--- config.mk ---
export PLATFORM = asap7
export DESIGN_NAME = mem_port_arbiter
export DESIGN_NICKNAME = d
export VERILOG_FILES = /design/src/rtl/mem_port_arbiter.sv
export SDC_FILE = /design/constraint.sdc
export NUM_CORES = 1
export LEC_CHECK = 0
export ABC_AREA = 1
export BUFFER_PORTS_ARGS = -buffer_cell BUFx2_ASAP7_75t_R
export CAP_MARGIN = 40
export CORE_MARGIN = 1
export CORE_UTILIZATION = 43
export CORNER = BC
export DETAILED_ROUTE_END_ITERATION = 10
export PLACE_DENSITY = 0.8
export SLEW_MARGIN = 10
export SYNTH_ARGS = -nofsm -noshare
export SYNTH_HDL_FRONTEND = slang
export SYNTH_SLANG_ARGS = --single-unit
--- constraint.sdc ---
# times in ps, capacitances in fF
create_clock -name clk -period 300 [get_ports clk]
set_input_delay 15 -clock clk [delete_from_list [all_inputs] [get_ports clk]]
set_output_delay 15 -clock clk [all_outputs]
set_load 2 [all_outputs]
--- src/rtl/mem_port_arbiter.sv ---
// Round-robin arbiter sharing one RAM port among NUM_REQ requesters, with burst lock.
// Define MEM_ARB_WR_PRIO_EN to give pending writes priority over reads.
module mem_port_arbiter #(
    parameter int NUM_REQ    = 4,
    parameter int WIDTH_DATA = 8,
    parameter int WIDTH_ADDR = 8,
    parameter int RD_LATENCY = 1
) (
    input  logic                          clk,
    input  logic                          rst_n,
    input  logic [NUM_REQ-1:0]            req_valid,
    output logic [NUM_REQ-1:0]            req_ready,
    input  logic [NUM_REQ-1:0]            req_wr,
    input  logic [NUM_REQ-1:0]            req_lock,
    input  logic [NUM_REQ*WIDTH_ADDR-1:0] req_addr,
    input  logic [NUM_REQ*WIDTH_DATA-1:0] req_wdata,
    output logic [NUM_REQ-1:0]            rsp_valid,
    output logic [WIDTH_DATA-1:0]         rsp_rdata,
    output logic [WIDTH_ADDR-1:0]         mem_addr,
    output logic [WIDTH_DATA-1:0]         mem_din,
    output logic                          mem_wen,
    output logic                          mem_ren,
    input  logic [WIDTH_DATA-1:0]         mem_dout
);

    localparam int IDW = $clog2(NUM_REQ);

    typedef enum logic {
        IDLE,
        LOCKED
    } state_e;

    state_e           state_q, state_d;
    logic [IDW-1:0]   lock_id_q, lock_id_d;
    logic [IDW-1:0]   rr_ptr_q, rr_ptr_d;
    logic [IDW-1:0]   gnt_id;
    logic             gnt_vld;
    logic             lock_hold;
    logic [NUM_REQ-1:0] lock_mask;
    logic [NUM_REQ-1:0] elig;
`ifdef MEM_ARB_WR_PRIO_EN
    logic [NUM_REQ-1:0] wr_elig;
`endif

    logic           tag_vld_q [RD_LATENCY];
    logic           tag_vld_d [RD_LATENCY];
    logic [IDW-1:0] tag_id_q  [RD_LATENCY];
    logic [IDW-1:0] tag_id_d  [RD_LATENCY];

    // Reset gates eligibility so every port output is quiet while rst_n is low.
    always_comb begin
        lock_mask            = '0;
        lock_mask[lock_id_q] = 1'b1;
        lock_hold = (state_q == LOCKED) && req_lock[lock_id_q];
        elig      = req_valid & {NUM_REQ{rst_n}};
        if (lock_hold) begin
            elig = elig & lock_mask;
        end
`ifdef MEM_ARB_WR_PRIO_EN
        wr_elig = elig & req_wr;
        if (|wr_elig) begin
            elig = wr_elig;
        end
`endif
    end

    always_comb begin
        gnt_vld = 1'b0;
        gnt_id  = '0;
        for (int k = 0; k < NUM_REQ; k++) begin
            if (!gnt_vld && elig[(int'(rr_ptr_q) + k) % NUM_REQ]) begin
                gnt_vld = 1'b1;
                gnt_id  = IDW'((int'(rr_ptr_q) + k) % NUM_REQ);
            end
        end
    end

    always_comb begin
        req_ready = '0;
        mem_wen   = 1'b0;
        mem_ren   = 1'b0;
        mem_addr  = '0;
        mem_din   = '0;
        if (gnt_vld) begin
            req_ready[gnt_id] = 1'b1;
            mem_wen  = req_wr[gnt_id];
            mem_ren  = ~req_wr[gnt_id];
            mem_addr = req_addr[gnt_id*WIDTH_ADDR +: WIDTH_ADDR];
            mem_din  = req_wdata[gnt_id*WIDTH_DATA +: WIDTH_DATA];
        end
    end

    // A released lock may be re-acquired by the winner of the same cycle.
    always_comb begin
        state_d   = state_q;
        lock_id_d = lock_id_q;
        rr_ptr_d  = rr_ptr_q;
        if (gnt_vld) begin
            rr_ptr_d = (gnt_id == IDW'(NUM_REQ - 1)) ? '0 : gnt_id + IDW'(1);
        end
        unique case (state_q)
            IDLE: begin
                if (gnt_vld && req_lock[gnt_id]) begin
                    state_d   = LOCKED;
                    lock_id_d = gnt_id;
                end
            end
            LOCKED: begin
                if (!lock_hold) begin
                    state_d = IDLE;
                    if (gnt_vld && req_lock[gnt_id]) begin
                        state_d   = LOCKED;
                        lock_id_d = gnt_id;
                    end
                end
            end
            default: state_d = IDLE;
        endcase
    end

    always_comb begin
        tag_vld_d[0] = gnt_vld & ~req_wr[gnt_id];
        tag_id_d[0]  = gnt_id;
        for (int s = 1; s < RD_LATENCY; s++) begin
            tag_vld_d[s] = tag_vld_q[s-1];
            tag_id_d[s]  = tag_id_q[s-1];
        end
    end

    always_comb begin
        rsp_valid = '0;
        rsp_rdata = '0;
        if (tag_vld_q[RD_LATENCY-1]) begin
            rsp_valid[tag_id_q[RD_LATENCY-1]] = 1'b1;
            rsp_rdata = mem_dout;
        end
    end

    always_ff @(posedge clk or negedge rst_n) begin
        if (!rst_n) begin
            state_q   <= IDLE;
            lock_id_q <= '0;
            rr_ptr_q  <= '0;
            for (int s = 0; s < RD_LATENCY; s++) begin
                tag_vld_q[s] <= 1'b0;
                tag_id_q[s]  <= '0;
            end
        end else begin
            state_q   <= state_d;
            lock_id_q <= lock_id_d;
            rr_ptr_q  <= rr_ptr_d;
            for (int s = 0; s < RD_LATENCY; s++) begin
                tag_vld_q[s] <= tag_vld_d[s];
                tag_id_q[s]  <= tag_id_d[s];
            end
        end
    end

endmodule

Word level (Yosys, flattened, before mapping)
Cells that the tools add are included.
{"block": "word_totals", "reg_bits": 8, "out_inout_bits": 34, "in_bits": 86}
{"block": "classes", "mux": 46, "bitwise": 8, "n_lt_le_gt_ge": 10, "reduce_logical": 14, "n_shift": 2, "add_sub_neg": 4, "n_eq_ne": 2}
{"cell": "$shiftx 32x6->8", "count": 2}
{"cell": "$mux 8", "count": 3}
{"cell": "$mux 1", "count": 21}
{"cell": "$bmux 1 s2", "count": 7}
{"cell": "$mux 2", "count": 7}
{"cell": "$lt 2x3->1 const B", "count": 4}
{"cell": "$lt 3x4->1 const B", "count": 3}
{"cell": "$mux 4", "count": 3}
{"cell": "$and 4x4->4", "count": 2}
{"cell": "$logic_and 1x1->1", "count": 8}
{"cell": "$demux 1 s2", "count": 3}
{"cell": "$ge 2x1->1 const B", "count": 3}
{"cell": "$reduce_or 2->1", "count": 3}
{"cell": "$add 2x1->2 const B", "count": 2}
{"cell": "$add 2x2->2 const B", "count": 2}
{"cell": "$pmux 2 s2", "count": 1}
{"cell": "$and 1x1->1 const A", "count": 3}
{"cell": "$logic_not 1->1", "count": 3}
{"cell": "$eq 2x2->1 const B", "count": 1}
{"cell": "$ne 2x2->1 const B", "count": 1}
{"cell": "$not 1->1", "count": 2}
{"cell": "$pmux 1 s2", "count": 1}
{"cell": "$and 1x1->1", "count": 1}

Depth between registers and ports, before layout
Gate-level depths: netlist of the first run.
{"block": "depth", "word_depth": 24, "mapped_depth": 18}

Worst setup path before layout of the first run
Ideal clock, no wire load.
{"block": "synth_timing", "kind": "register to output", "from": "register lock_id_q[0]", "to": "output mem_wen", "path_buffers": 2, "arrival_time_ps": 320.2, "required_ps": 285.0, "stages_incl_launch_ff": 18, "path_slack_ps": -35.2, "path_cell_list": "DFFASRHQNx1 > BUFx6f > NAND2x1 > AOI21x1 > OAI21x1 > OAI21x1 > NAND2x1 > NAND2x1 > NAND2x2 > OAI21x1 > NAND2x2 > OAI21x1 > INVx6 > AND2x4 > BUFx12f > AOI22x1 > NAND2x2 > AND2x4"}
{"block": "synth_between", "elab_chain_cells": 21}
{"element": "start: declaration", "line": "34", "text": "logic [IDW-1:0] lock_id_q, lock_id_d;"}
{"element": "start signal: assignment", "line": "150", "text": "lock_id_q <= lock_id_d;"}
{"element": "$lt 2x3->1 (implied by the code) or $ge 2x1->1 (tied branches)", "line": "53", "text": "lock_mask[lock_id_q] = 1'b1;"}
{"element": "$logic_and 1x1->1 (implied by the code)", "line": "53"}
{"element": "$mux 1 (implied by the code)", "line": "53"}
{"element": "$demux 1 s2", "line": "53"}
{"element": "$and 4x4->4", "line": "57", "text": "elig = elig & lock_mask;"}
{"element": "$mux 4 (*)", "line": "56", "text": "if (lock_hold) begin"}
{"element": "$bmux 1 s2", "line": "71", "text": "if (!gnt_vld && elig[(int'(rr_ptr_q) + k) % NUM_REQ]) begin"}
{"element": "$mux 1 (implied by the code)", "line": "71"}
{"element": "(+6 left out)"}
{"element": "$mux 1", "line": "71"}
{"element": "$logic_not 1->1", "line": "71"}
{"element": "$logic_and 1x1->1", "line": "71"}
{"element": "$mux 2 (*)", "line": "71"}
{"element": "net gnt_id[0]", "line": "36", "text": "logic [IDW-1:0] gnt_id;"}
{"element": "$bmux 1 s2 (*)", "line": "86", "text": "mem_wen = req_wr[gnt_id];"}
{"element": "$mux 1 (implied by the code) (*)", "line": "86"}
{"element": "$mux 1 (*)", "line": "84", "text": "if (gnt_vld) begin"}
{"element": "end: declaration", "line": "21", "text": "output logic mem_wen,"}
Mark *: on every way through the listed nets, which the timed path passes. The rest lies on a longest branch. The select of a mux whose other input is x is not followed.

Final worst setup path of the first run
{"block": "layout_timing", "from": "register lock_id_q[0]", "to": "output mem_addr[7]"}
{"block": "layout_between", "elab_chain_cells": 20}
{"element": "$lt 2x3->1 (implied by the code) or $ge 2x1->1 (tied branches)", "line": "53"}
{"element": "$logic_and 1x1->1 (implied by the code)", "line": "53"}
{"element": "$mux 1 (implied by the code)", "line": "53"}
{"element": "$demux 1 s2", "line": "53"}
{"element": "$and 4x4->4", "line": "57"}
{"element": "$mux 4 (*)", "line": "56"}
{"element": "$bmux 1 s2", "line": "71"}
{"element": "$mux 1 (implied by the code)", "line": "71"}
{"element": "(+5 left out)"}
{"element": "$logic_and 1x1->1", "line": "71"}
{"element": "$mux 1", "line": "71"}
{"element": "$logic_not 1->1", "line": "71"}
{"element": "$logic_and 1x1->1", "line": "71"}
{"element": "$mux 2 (*)", "line": "71"}
{"element": "net gnt_id[0]", "line": "36"}
{"element": "$shiftx 32x6->8 (*)", "line": "88", "text": "mem_addr = req_addr[gnt_id*WIDTH_ADDR +: WIDTH_ADDR];"}
{"element": "$mux 8 (*)", "line": "84"}
{"element": "end: declaration", "line": "19", "text": "output logic [WIDTH_ADDR-1:0] mem_addr,"}
Marked as above.

==> flow_metrics.env, run 1 <==
export IMPL_outcome="finished, violations left"
export IMPL_violations="setup timing"
export IMPL_synthXorXnorAreaFrac_pct=0.569
export IMPL_period_needed_ps=350
export IMPL_synth_compound_area_share_pct=41.1
export IMPL_antenna_cells=0
export IMPL_fp_dieH_um=10.1
export IMPL_yosys_area_share_simple_pct=32.7
export IMPL_dieWidth_um=10.1
export IMPL_finalCritPeriodShare_pct=117
export IMPL_drive_gt1_share_pct=53.8
export IMPL_grt_pass1_vias=2895
export IMPL_cts_buffer_depth=2
export IMPL_yosysTopAreaCellShare_pct=17.6
export IMPL_die_area_um2=102
export IMPL_synthArstFlopShare_pct=100
export IMPL_seq_area_um2=3.03
export IMPL_io_buffers=119
export IMPL_setup_violations_final=28
export IMPL_ys_ff_latch=8
export IMPL_drt_first_pass_iters=3
export IMPL_multi_input_area_um2=21.4
export IMPL_ys_flop_type="DFFASRHQNx1"
export IMPL_grt_max_degree=13
export IMPL_via_per_inst=6.09
export IMPL_critPathCapture="mem_addr[7]"
export IMPL_final_common_cell="BUFx2"
export IMPL_drt_iter0_markers=20
export IMPL_reg2reg_from="lock_id_q[0]$_DFFE_PN0P_"
export IMPL_core_area_um2=63.0
export IMPL_finClkSkew_ps=1.94
export IMPL_grt_use_total_pct=9.48
export IMPL_layoutNonFillerInstCount=471
export IMPL_grt_overflow=0
export IMPL_yosys_warnings=1
export IMPL_htreeDepth=1
export IMPL_cap_viol_max_count=0
export IMPL_wl_per_cell_um=1.71
export IMPL_dp_cells=455
export IMPL_syn_inst=238
export IMPL_synth_fa_ha_area_share_pct=0
export IMPL_nFillCells=319
export IMPL_hpwl_um=698
export IMPL_post_dp_cell_area_um2=40.6
export IMPL_hold_class="input port to async pin"
export IMPL_drc=0
export IMPL_crit_type="flip-flop to primary output"
export IMPL_synth_area_um2=28.2
export IMPL_grt_pass1_wl_um=1250
export IMPL_routabilityCongestion=0.558
export IMPL_worstPathMaxFanout=7
export IMPL_cts_buffers=3
export IMPL_start_util_pct=44.7
export IMPL_critPathCaptureType="primary output"
export IMPL_detail_route_antenna_nets=0
export IMPL_ys_seq_area_share_pct=10.8
export IMPL_synth_area_leader_cell="AOI22x1"
export IMPL_worst_pin_slew_ps=53.5
export IMPL_clkTransAtPathRegs_ps=12
export IMPL_final_core_util_pct=69.0
export IMPL_root_buffer="BUFx2"
export IMPL_cts_sinks=8
export IMPL_rows=29
export IMPL_vias=2870
export IMPL_startpoint_type="flip-flop"
export IMPL_synth_comb_area_leader="compound AO/OA/AOI/OAI gates"
export IMPL_reg2reg_slack_ps=-33
export IMPL_fin_ws_ps=-50.1
export IMPL_syn_avg_cell_area_um2=0.118
export IMPL_final_cell_area_um2=43.5
export IMPL_crit_start="lock_id_q[0]$_DFFE_PN0P_"
export IMPL_synth_area_top_cells="AOI22x1 (18%), AOI21x1 (15%), DFFASRHQNx1 (11%)"
export IMPL_crit_required_ps=285
export IMPL_slew_headroom_pct=83.3
export IMPL_cts_tree="built"
export IMPL_hold_violations=0
export IMPL_io_pins=120
export IMPL_routed_wirelength_um=804
export IMPL_fin_nets=501
export IMPL_insertion_delay_ps=28
export IMPL_crit_arrival_ps=335
export IMPL_area_delta_synth_final_pct=54.4
export IMPL_rr_worst_depth=21
export IMPL_whs_ps=6.70
export IMPL_fmax_ghz=2.86
export IMPL_timing_rr_end="lock_id_q[0]$_DFFE_PN0P_"
export IMPL_maxSlewViolCount=0
export IMPL_ys_types=26
export IMPL_mostFrequentLayoutCells="BUFx2 (106), BUFx3 (56), AOI21x1 (36)"
export IMPL_rsz0062_at_grt="yes"
-- worst max-delay path, stage by stage (launching register included) --
cell	delay [ps]
DFFASRHQNx1	42
BUFx6f	21
BUFx6f	15
NOR2x2	7
OAI21x1	8
AOI21x1	21
AOI21x1	17
BUFx3	19
NOR2x1	9
OAI21x1	8
NAND2x1	13
OAI21x1	11
OAI21x1	13
BUFx6f	17
INVx6	6
AND2x4	18
BUFx6f	16
AOI22x1	13
AOI21x1	10
BUFx3	15
-- layer usage --
metal	share of wire, %	wire length (um)	vias to the layer above	track usage [%]
M5	9.3	75	0	5.92
M1	-	-	1147	-
M7	0	0	-	0
M3	48	382	213	18.8
M4	13	104	78	3.69
M2	30	241	1432	18.2
M6	0	0	0	0
-- logic make-up after synthesis --
logic type / Yosys count
flops: 8
compound gates: 91
buf+inv: 42
other cells: 1
simple gates: 95
xor+xnor: 1
-- flip-flops by register name, summed over array words and instances, names as in the netlist --
name       cells
state_q        1
tag_id_q       2
lock_id_q      2
rr_ptr_q       2
tag_vld_q      1
-- cell usage after synthesis, types with 4 or more instances --
| cell type | number |
|---|---|
| NOR2x1 | 27 |
| AOI22x1 | 34 |
| AND2x2 | 15 |
| NAND2x2 | 7 |
| AOI21x1 | 36 |
| AND3x1 | 4 |
| NAND2x1 | 34 |
| BUFx6f | 4 |
| INVx1 | 25 |
| DFFASRHQNx1 | 8 |
| OAI21x1 | 20 |
-- final cells by class --
| class | count | area share, % |
|---|---|---|
| Clock buffer | 3 | 0.503 |
| Multi-Input combinational cell | 187 | 49.2 |
| Tap cell | 58 | 3.89 |
| Tie cell | 8 | 0.805 |
| Timing Repair Buffer | 179 | 35.3 |
| Inverter | 28 | 3.29 |
| Sequential cell | 8 | 6.97 |
-- worst min path at each step --
stage	to	slack (ps)	start
after floorplan	lock_id_q[0]$_DFFE_PN0P_	-2	rst_n
after global placement	state_q$_DFF_PN0_	20	rst_n
after detailed placement	lock_id_q[1]$_DFFE_PN0P_	20	rst_n
after CTS	tag_id_q[0]$_DFF_PN0_	6	rst_n
after global routing	tag_id_q[1]$_DFF_PN0_	8	rst_n
final	tag_id_q[1]$_DFF_PN0_	7	rst_n
-- repair_timing --
item	CTS	global route
hold buffers	3	0
setup endpoints to repair	26	28
gates resized for setup	25	25
setup buffers	5	4
pin swaps	17	17
hold endpoints to repair	8	0
cloned	1	1
-- stage by stage --
stage          worst slack [ps]  setup TNS, ps
2_1_floorplan             -35.0           -587
4_1_cts                   -47.9          -1005
3_5_place_dp              -17.7           -335
5_1_grt                   -59.5          -1351
6_report                  -50.1          -1084
3_3_place_gp              -11.9           -225
Power of run 1 is left out: the tool's default activity adds up to more than one toggle a clock period on the data nets, which glitch-free logic cannot reach.
==> inputs of run 2 (changes only) <==
--- a/config.mk
+++ b/config.mk
@@ -12,7 +12,7 @@
 export CORE_UTILIZATION = 43
 export CORNER = BC
 export DETAILED_ROUTE_END_ITERATION = 10
-export PLACE_DENSITY = 0.8
+export PLACE_DENSITY = 0.89
 export SLEW_MARGIN = 10
 export SYNTH_ARGS = -nofsm -noshare
 export SYNTH_HDL_FRONTEND = slang
==> run 2 against run 1 <==
  * The flow still finishes with violations (setup timing)
  * Count of clock-buffer cells in the layout unchanged
  * Sequential cell count is the same
  * Via count rose by 4.7%
  * Clock skew fell by 0.30 ps
  * Setup slack lost 1.9 ps
  * Non-clock buffer count is 3 higher
  * Sequential share of layout area fell by 0.11 points
  * Critical path depth down 1
  * Hold slack improved by 5.6 ps
  * Die area did not move
  * Cell area grew 1.6%
  * First-iteration DRC count is 130% higher
==> flow_metrics.env, run 2 (synthesis results as in run 1) <==
export IMPL_outcome="finished, violations left"
export IMPL_violations="setup timing"
export IMPL_cts_tree="built"
export IMPL_finClkSkew_ps=1.64
export IMPL_final_core_util_pct=70.2
export IMPL_cts_buffers=3
export IMPL_rows=29
export IMPL_drt_first_pass_iters=2
export IMPL_slew_headroom_pct=84.0
export IMPL_finalCritPeriodShare_pct=117
export IMPL_fp_dieH_um=10.1
export IMPL_start_util_pct=44.7
export IMPL_top_regs="lock_id_q x2, rr_ptr_q x2, tag_id_q x2"
export IMPL_fin_nets=504
export IMPL_timing_rr_end="lock_id_q[0]$_DFFE_PN0P_"
export IMPL_tns_ps=-1095
export IMPL_startpoint_type="flip-flop"
export IMPL_final_common_cell="BUFx2"
export IMPL_insertion_delay_ps=29
export IMPL_die_area_um2=102
export IMPL_hold_class="input port to async pin"
export IMPL_clkTransAtPathRegs_ps=13
export IMPL_worst_pin_slew_ps=51.2
export IMPL_drt_iter0_markers=46
export IMPL_maxSlewViolCount=0
export IMPL_drc=0
export IMPL_area_delta_synth_final_pct=56.9
export IMPL_critPathCaptureType="primary output"
export IMPL_grt_max_degree=19
export IMPL_vias=3005
export IMPL_cts_buffer_depth=2
export IMPL_grt_pass1_vias=3018
export IMPL_wl_per_cell_um=1.92
export IMPL_cap_viol_max_count=0
export IMPL_routabilityCongestion=0.586
export IMPL_reg2reg_slack_ps=-23
export IMPL_crit_required_ps=285
export IMPL_fmax_ghz=2.84
export IMPL_io_buffers=119
export IMPL_drive_gt1_share_pct=53.8
export IMPL_core_area_um2=63.0
export IMPL_root_buffer="BUFx2"
export IMPL_nFillCells=267
export IMPL_seq_area_um2=3.03
export IMPL_fin_ws_ps=-52.1
export IMPL_rsz0062_at_grt="yes"
export IMPL_crit_type="flip-flop to primary output"
export IMPL_antenna_cells=0
export IMPL_crit_arrival_ps=337
export IMPL_dieWidth_um=10.1
export IMPL_multi_input_area_um2=21.3
export IMPL_worstPathMaxFanout=7
export IMPL_cts_sinks=8
export IMPL_htreeDepth=1
export IMPL_grt_use_total_pct=10.9
export IMPL_routed_wirelength_um=912
export IMPL_io_pins=120
export IMPL_grt_pass1_wl_um=1410
export IMPL_mostFrequentLayoutCells="BUFx2 (102), BUFx3 (58), AOI21x1 (36)"
export IMPL_hpwl_um=700
export IMPL_reg2reg_from="lock_id_q[0]$_DFFE_PN0P_"
export IMPL_detail_route_antenna_nets=0
export IMPL_period_needed_ps=352
export IMPL_crit_start="lock_id_q[0]$_DFFE_PN0P_"
export IMPL_rr_worst_depth=19
export IMPL_hold_violations=0
export IMPL_grt_overflow=0
export IMPL_via_per_inst=6.34
export IMPL_setup_violations_final=27
## run 2: cell count changes in the layout (fill, tap and decap cells not counted), sizes merged
| cell | change |
|---|---|
| BUF | +3 |
## run 2: timing repair
item                                    4_1_cts  5_1_grt
setup buffers                                11        6
gates resized for setup                      50       14
hold buffers                                  2        0
endpoints found under the setup margin       26       27
pin swaps                                    42       44
endpoints found under the hold margin         8        0
gates cloned                                  2        0
## run 2: final cells by class
cell class	count	share of cell area [%]
tie cells	8	0.792
flip-flops and latches	8	6.86
inverters	28	3.33
multi-input cells	187	48.2
clock buffers	3	0.495
repair buffers	182	36.5
well taps	58	3.83
## run 2: layer usage
layer,up-vias,global-route usage (%),wire length (um)
M1,1153,-,-
M2,1534,20.4,266
M3,242,23.3,462
M4,76,3.89,109
M5,0,5.66,74
M6,0,0,0
M7,-,0,0
## run 2: worst max-delay path, cell delays in order (launching register included)
cell and delay (ps):
DFFASRHQNx1 43, BUFx6f 20, AND2x2 18, OAI21x1 10, AOI21x1 19, AOI21x1 19
BUFx3 17, NOR2x1 7, OAI21x1 14, AOI21x1 12, NAND2x2 14, OAI21x1 10
BUFx6f 17, INVx6 7, AND2x4 18, AOI22x1 13, NAND2x2 14, NOR2x1 11
BUFx3 18
## run 2: worst max-delay path by stage
stage,end,slack (ps),cells after the start
6_report,mem_ren,-52,18
5_1_grt,mem_ren,-61,19
2_1_floorplan,mem_wen,-35,17
4_1_cts,mem_din[2],-43,18
3_5_place_dp,mem_din[5],-18,17
3_3_place_gp,mem_din[2],-12,17
## run 2: metrics by stage
stage / cell area [um^2] / setup slack [ps] / hold slack [ps] / cells
after floorplan: 28.5 / -35.0 / -1.90 / 245
after global placement: 40.5 / -11.6 / 20.0 / 452
after detailed placement: 40.5 / -17.6 / 20.0 / 452
after CTS: 43.3 / -43.1 / 11.8 / 470
after global routing: 44.2 / -60.6 / 13.8 / 474
final: 44.2 / -52.1 / 12.3 / 474
Power of run 2 is left out for the same reason.
==> inputs of run 3 (changes only) <==
--- a/config.mk
+++ b/config.mk
@@ -5,14 +5,13 @@
 export SDC_FILE = /design/constraint.sdc
 export NUM_CORES = 1
 export LEC_CHECK = 0
-export ABC_AREA = 1
 export BUFFER_PORTS_ARGS = -buffer_cell BUFx2_ASAP7_75t_R
 export CAP_MARGIN = 40
 export CORE_MARGIN = 1
-export CORE_UTILIZATION = 43
+export CORE_UTILIZATION = 40
 export CORNER = BC
 export DETAILED_ROUTE_END_ITERATION = 10
-export PLACE_DENSITY = 0.89
+export PLACE_DENSITY = 0.88
 export SLEW_MARGIN = 10
 export SYNTH_ARGS = -nofsm -noshare
 export SYNTH_HDL_FRONTEND = slang
==> run 3 against run 2 <==
  * The run still ends with setup timing unresolved
  * Die area shrank 12%
  * Sequential cell count is the same
  * Clock skew shrank 0.14 ps
  * Routed wire length shrank 23%
==> flow_metrics.env, run 3 <==
export IMPL_routabilityCongestion=0.621
export IMPL_maxSlewViolCount=0
export IMPL_yosys_area_share_simple_pct=45.3
export IMPL_hold_violations=0
export IMPL_peakVddDrop_mv=5.24
export IMPL_p_sw_uw=345
export IMPL_tns_ps=-194
export IMPL_clkPwrFrac_pct=3.3
export IMPL_grt_pass1_wl_um=1130
export IMPL_synth_compound_area_share_pct=31.3
export IMPL_cap_viol_max_count=0
export IMPL_grt_overflow=0
export IMPL_synth_area_um2=22.2
export IMPL_ys_ff_latch=8
export IMPL_antenna_cells=0
export IMPL_setup_violations_final=18
export IMPL_worstPathMaxFanout=8
export IMPL_cts_buffers=3
export IMPL_combinationalPowerShare_pct=86.1
export IMPL_syn_inst=214
export IMPL_synth_fa_ha_area_share_pct=0
export IMPL_core_area_um2=53.9
export IMPL_m2_usage_pct=17.5
export IMPL_grt_pass1_vias=2508
export IMPL_ys_flop_type="DFFASRHQNx1"
export IMPL_dieWidth_um=9.46
export IMPL_grt_m4_usage_pct=7.08
export IMPL_routed_wirelength_um=703
export IMPL_fp_dieH_um=9.46
export IMPL_syn_avg_cell_area_um2=0.104
export IMPL_area_delta_synth_final_pct=55.9
export IMPL_critPathCaptureType="primary output"
export IMPL_hold_class="input port to async pin"
export IMPL_root_buffer="BUFx2"
export IMPL_finClkSkew_ps=1.50
export IMPL_grt_max_degree=42
export IMPL_synthArstFlopShare_pct=100
export IMPL_synth_comb_area_leader="simple AND/OR/NAND/NOR gates"
export IMPL_outcome="finished, violations left"
export IMPL_power_density_nw_per_um2=23500
export IMPL_violations="setup timing"
export IMPL_use_m3_pct=19.4
export IMPL_htreeDepth=1
export IMPL_insertion_delay_ps=28
export IMPL_finalCritPeriodShare_pct=104
export IMPL_period_needed_ps=313
export IMPL_reg2reg_slack_ps=17
export IMPL_p_sw_share_pct=42.3
export IMPL_p_leak_uw=0.0237
export IMPL_startpoint_type="flip-flop"
export IMPL_fmax_ghz=3.19
export IMPL_worst_pin_slew_ps=48.2
export IMPL_hpwl_um=573
export IMPL_cts_buffer_depth=2
export IMPL_slew_headroom_pct=84.9
export IMPL_grt_busiest_layer="M3"
export IMPL_die_area_um2=89.5
export IMPL_start_util_pct=41.3
export IMPL_final_common_cell="BUFx2"
export IMPL_io_buffers=119
export IMPL_ys_seq_area_share_pct=13.6
export IMPL_synth_area_leader_cell="AND2x2"
export IMPL_final_core_util_pct=64.3
export IMPL_detail_route_antenna_nets=0
export IMPL_yosys_warnings=1
export IMPL_sequentialPowerShare_pct=10.6
export IMPL_cts_sinks=8
export IMPL_drc=0
export IMPL_synth_top_cells_by_count="AND2x2 (68), OR3x1 (23), OA211x2 (21), AO21x1 (19), INVx1 (12)"
export IMPL_rows=27
export IMPL_drt_first_pass_iters=2
export IMPL_synthXorXnorAreaFrac_pct=0
export IMPL_p_int_uw=471
export IMPL_fin_nets=439
export IMPL_grt_use_total_pct=9.74
export IMPL_wl_per_cell_um=1.74
export IMPL_io_pins=120
export IMPL_crit_required_ps=285
export IMPL_mostFrequentLayoutCells="BUFx2 (110), AND2x2 (67), BUFx3 (28)"
export IMPL_cts_tree="built"
export IMPL_rsz0062_at_grt="yes"
export IMPL_synth_area_top_cells="AND2x2 (27%), DFFASRHQNx1 (14%), OA211x2 (11%)"
export IMPL_rr_worst_depth=11
export IMPL_top_regs="lock_id_q x2, rr_ptr_q x2, tag_id_q x2"
export IMPL_vias=2487
export IMPL_synth_most_common_cell="AND2x2"
export IMPL_fin_ws_ps=-13.3
export IMPL_crit_arrival_ps=298
export IMPL_clkTransAtPathRegs_ps=12
export IMPL_yosysTopAreaCellShare_pct=26.7
export IMPL_via_per_inst=6.14
export IMPL_drive_gt1_share_pct=72.1
export IMPL_ys_types=28
export IMPL_drt_iter0_markers=63
export IMPL_crit_type="flip-flop to primary output"
[run 3: changes by cell type in the layout (fill, tap and decap cells not counted), sizes merged, moves of 7 or more]
| cell | delta |
|---|---|
| AND2 | +51 |
| BUF | -40 |
| NAND2 | -35 |
| AOI22 | -33 |
| AOI21 | -32 |
| NOR2 | -26 |
| OR3 | +23 |
| OA211 | +21 |
| AO21 | +20 |
| OAI21 | -18 |
| INV | -14 |
| OA21 | +7 |
[run 3: power by group through the flow]
stage / clock network [uW] / registers, uW / logic (uW)
6_report: 26.8 / 86.9 / 702
5_1_grt: 27.9 / 88.4 / 728
4_1_cts: 26.8 / 87.1 / 702
3_5_place_dp: 0 / 91.1 / 626
3_3_place_gp: 0 / 90.1 / 620
2_1_floorplan: 0 / 92.7 / 479
[run 3: layout make-up]
class | instances | area, um^2
Clock buffer | 3 | 0.219
Fill cell | 293 | 19.2
Inverter | 14 | 0.729
Multi-Input combinational cell | 176 | 17.2
Sequential cell | 8 | 3.03
Tap cell | 54 | 1.57
Tie cell | 8 | 0.350
Timing Repair Buffer | 142 | 11.6
[run 3: metal layers]
| metal | wire length (um) | vias up |
|---|---|---|
| M1 | - | 1005 |
| M2 | 210 | 1231 |
| M3 | 315 | 214 |
| M4 | 139 | 37 |
| M5 | 37 | 0 |
| M6 | 0 | 0 |
| M7 | 0 | - |
[run 3: cell families (layout without fill, tap and decap cells)]
kind of cell,after synthesis,count (layout)
AND/OR/NAND/NOR,114,114
AO/OA/AOI/OAI,62,62
buffers and inverters,29,159
flip-flops,8,8
other,1,8
[run 3: final timing paths]
check,from,end
setup / recovery,lock_id_q[0]$_DFFE_PN0P_,mem_din[0]
hold / removal,rst_n,lock_id_q[1]$_DFFE_PN0P_
setup reg to reg,lock_id_q[0]$_DFFE_PN0P_,state_q$_DFF_PN0_
hold reg to reg,lock_id_q[1]$_DFFE_PN0P_,lock_id_q[1]$_DFFE_PN0P_
max in group asynchronous,rst_n,state_q$_DFF_PN0_
min in group clk,req_lock[3],lock_id_q[0]$_DFFE_PN0P_
[run 3: worst max-delay path, cell delays in order, from the launching register on]
cell and delay, ps:
DFFASRHQNx1 43, BUFx3 19, INVx4 7, OR4x1 26, OA211x2 27, AO221x1 27
OR2x6 26, BUFx12f 16, BUFx12f 13, BUFx6f 12, AO21x1 14, OA211x2 22
BUFx3 15
[run 3: stage by stage]
stage          power (uW)  setup slack [ps]  std cells  hold WS [ps]  cell area, um^2
6_report              816             -13.3        405          1.01             34.7
5_1_grt               844             -17.9        405          2.14             34.7
4_1_cts               816             -9.89        405         0.963             34.7
3_5_place_dp          717            -0.994        391          19.9             32.6
3_3_place_gp          710              4.09        391          19.9             32.6
2_1_floorplan         571              16.2        221         -1.90             22.6
[run 3: timing repair]
action,CTS,global route
endpoints found under the setup margin,18,19
setup buffers,10,0
gates resized for setup,26,0
hold buffers,1,0
hold endpoints to repair,8,0
pin swaps,5,3
(Power assumes the default switching activity.)
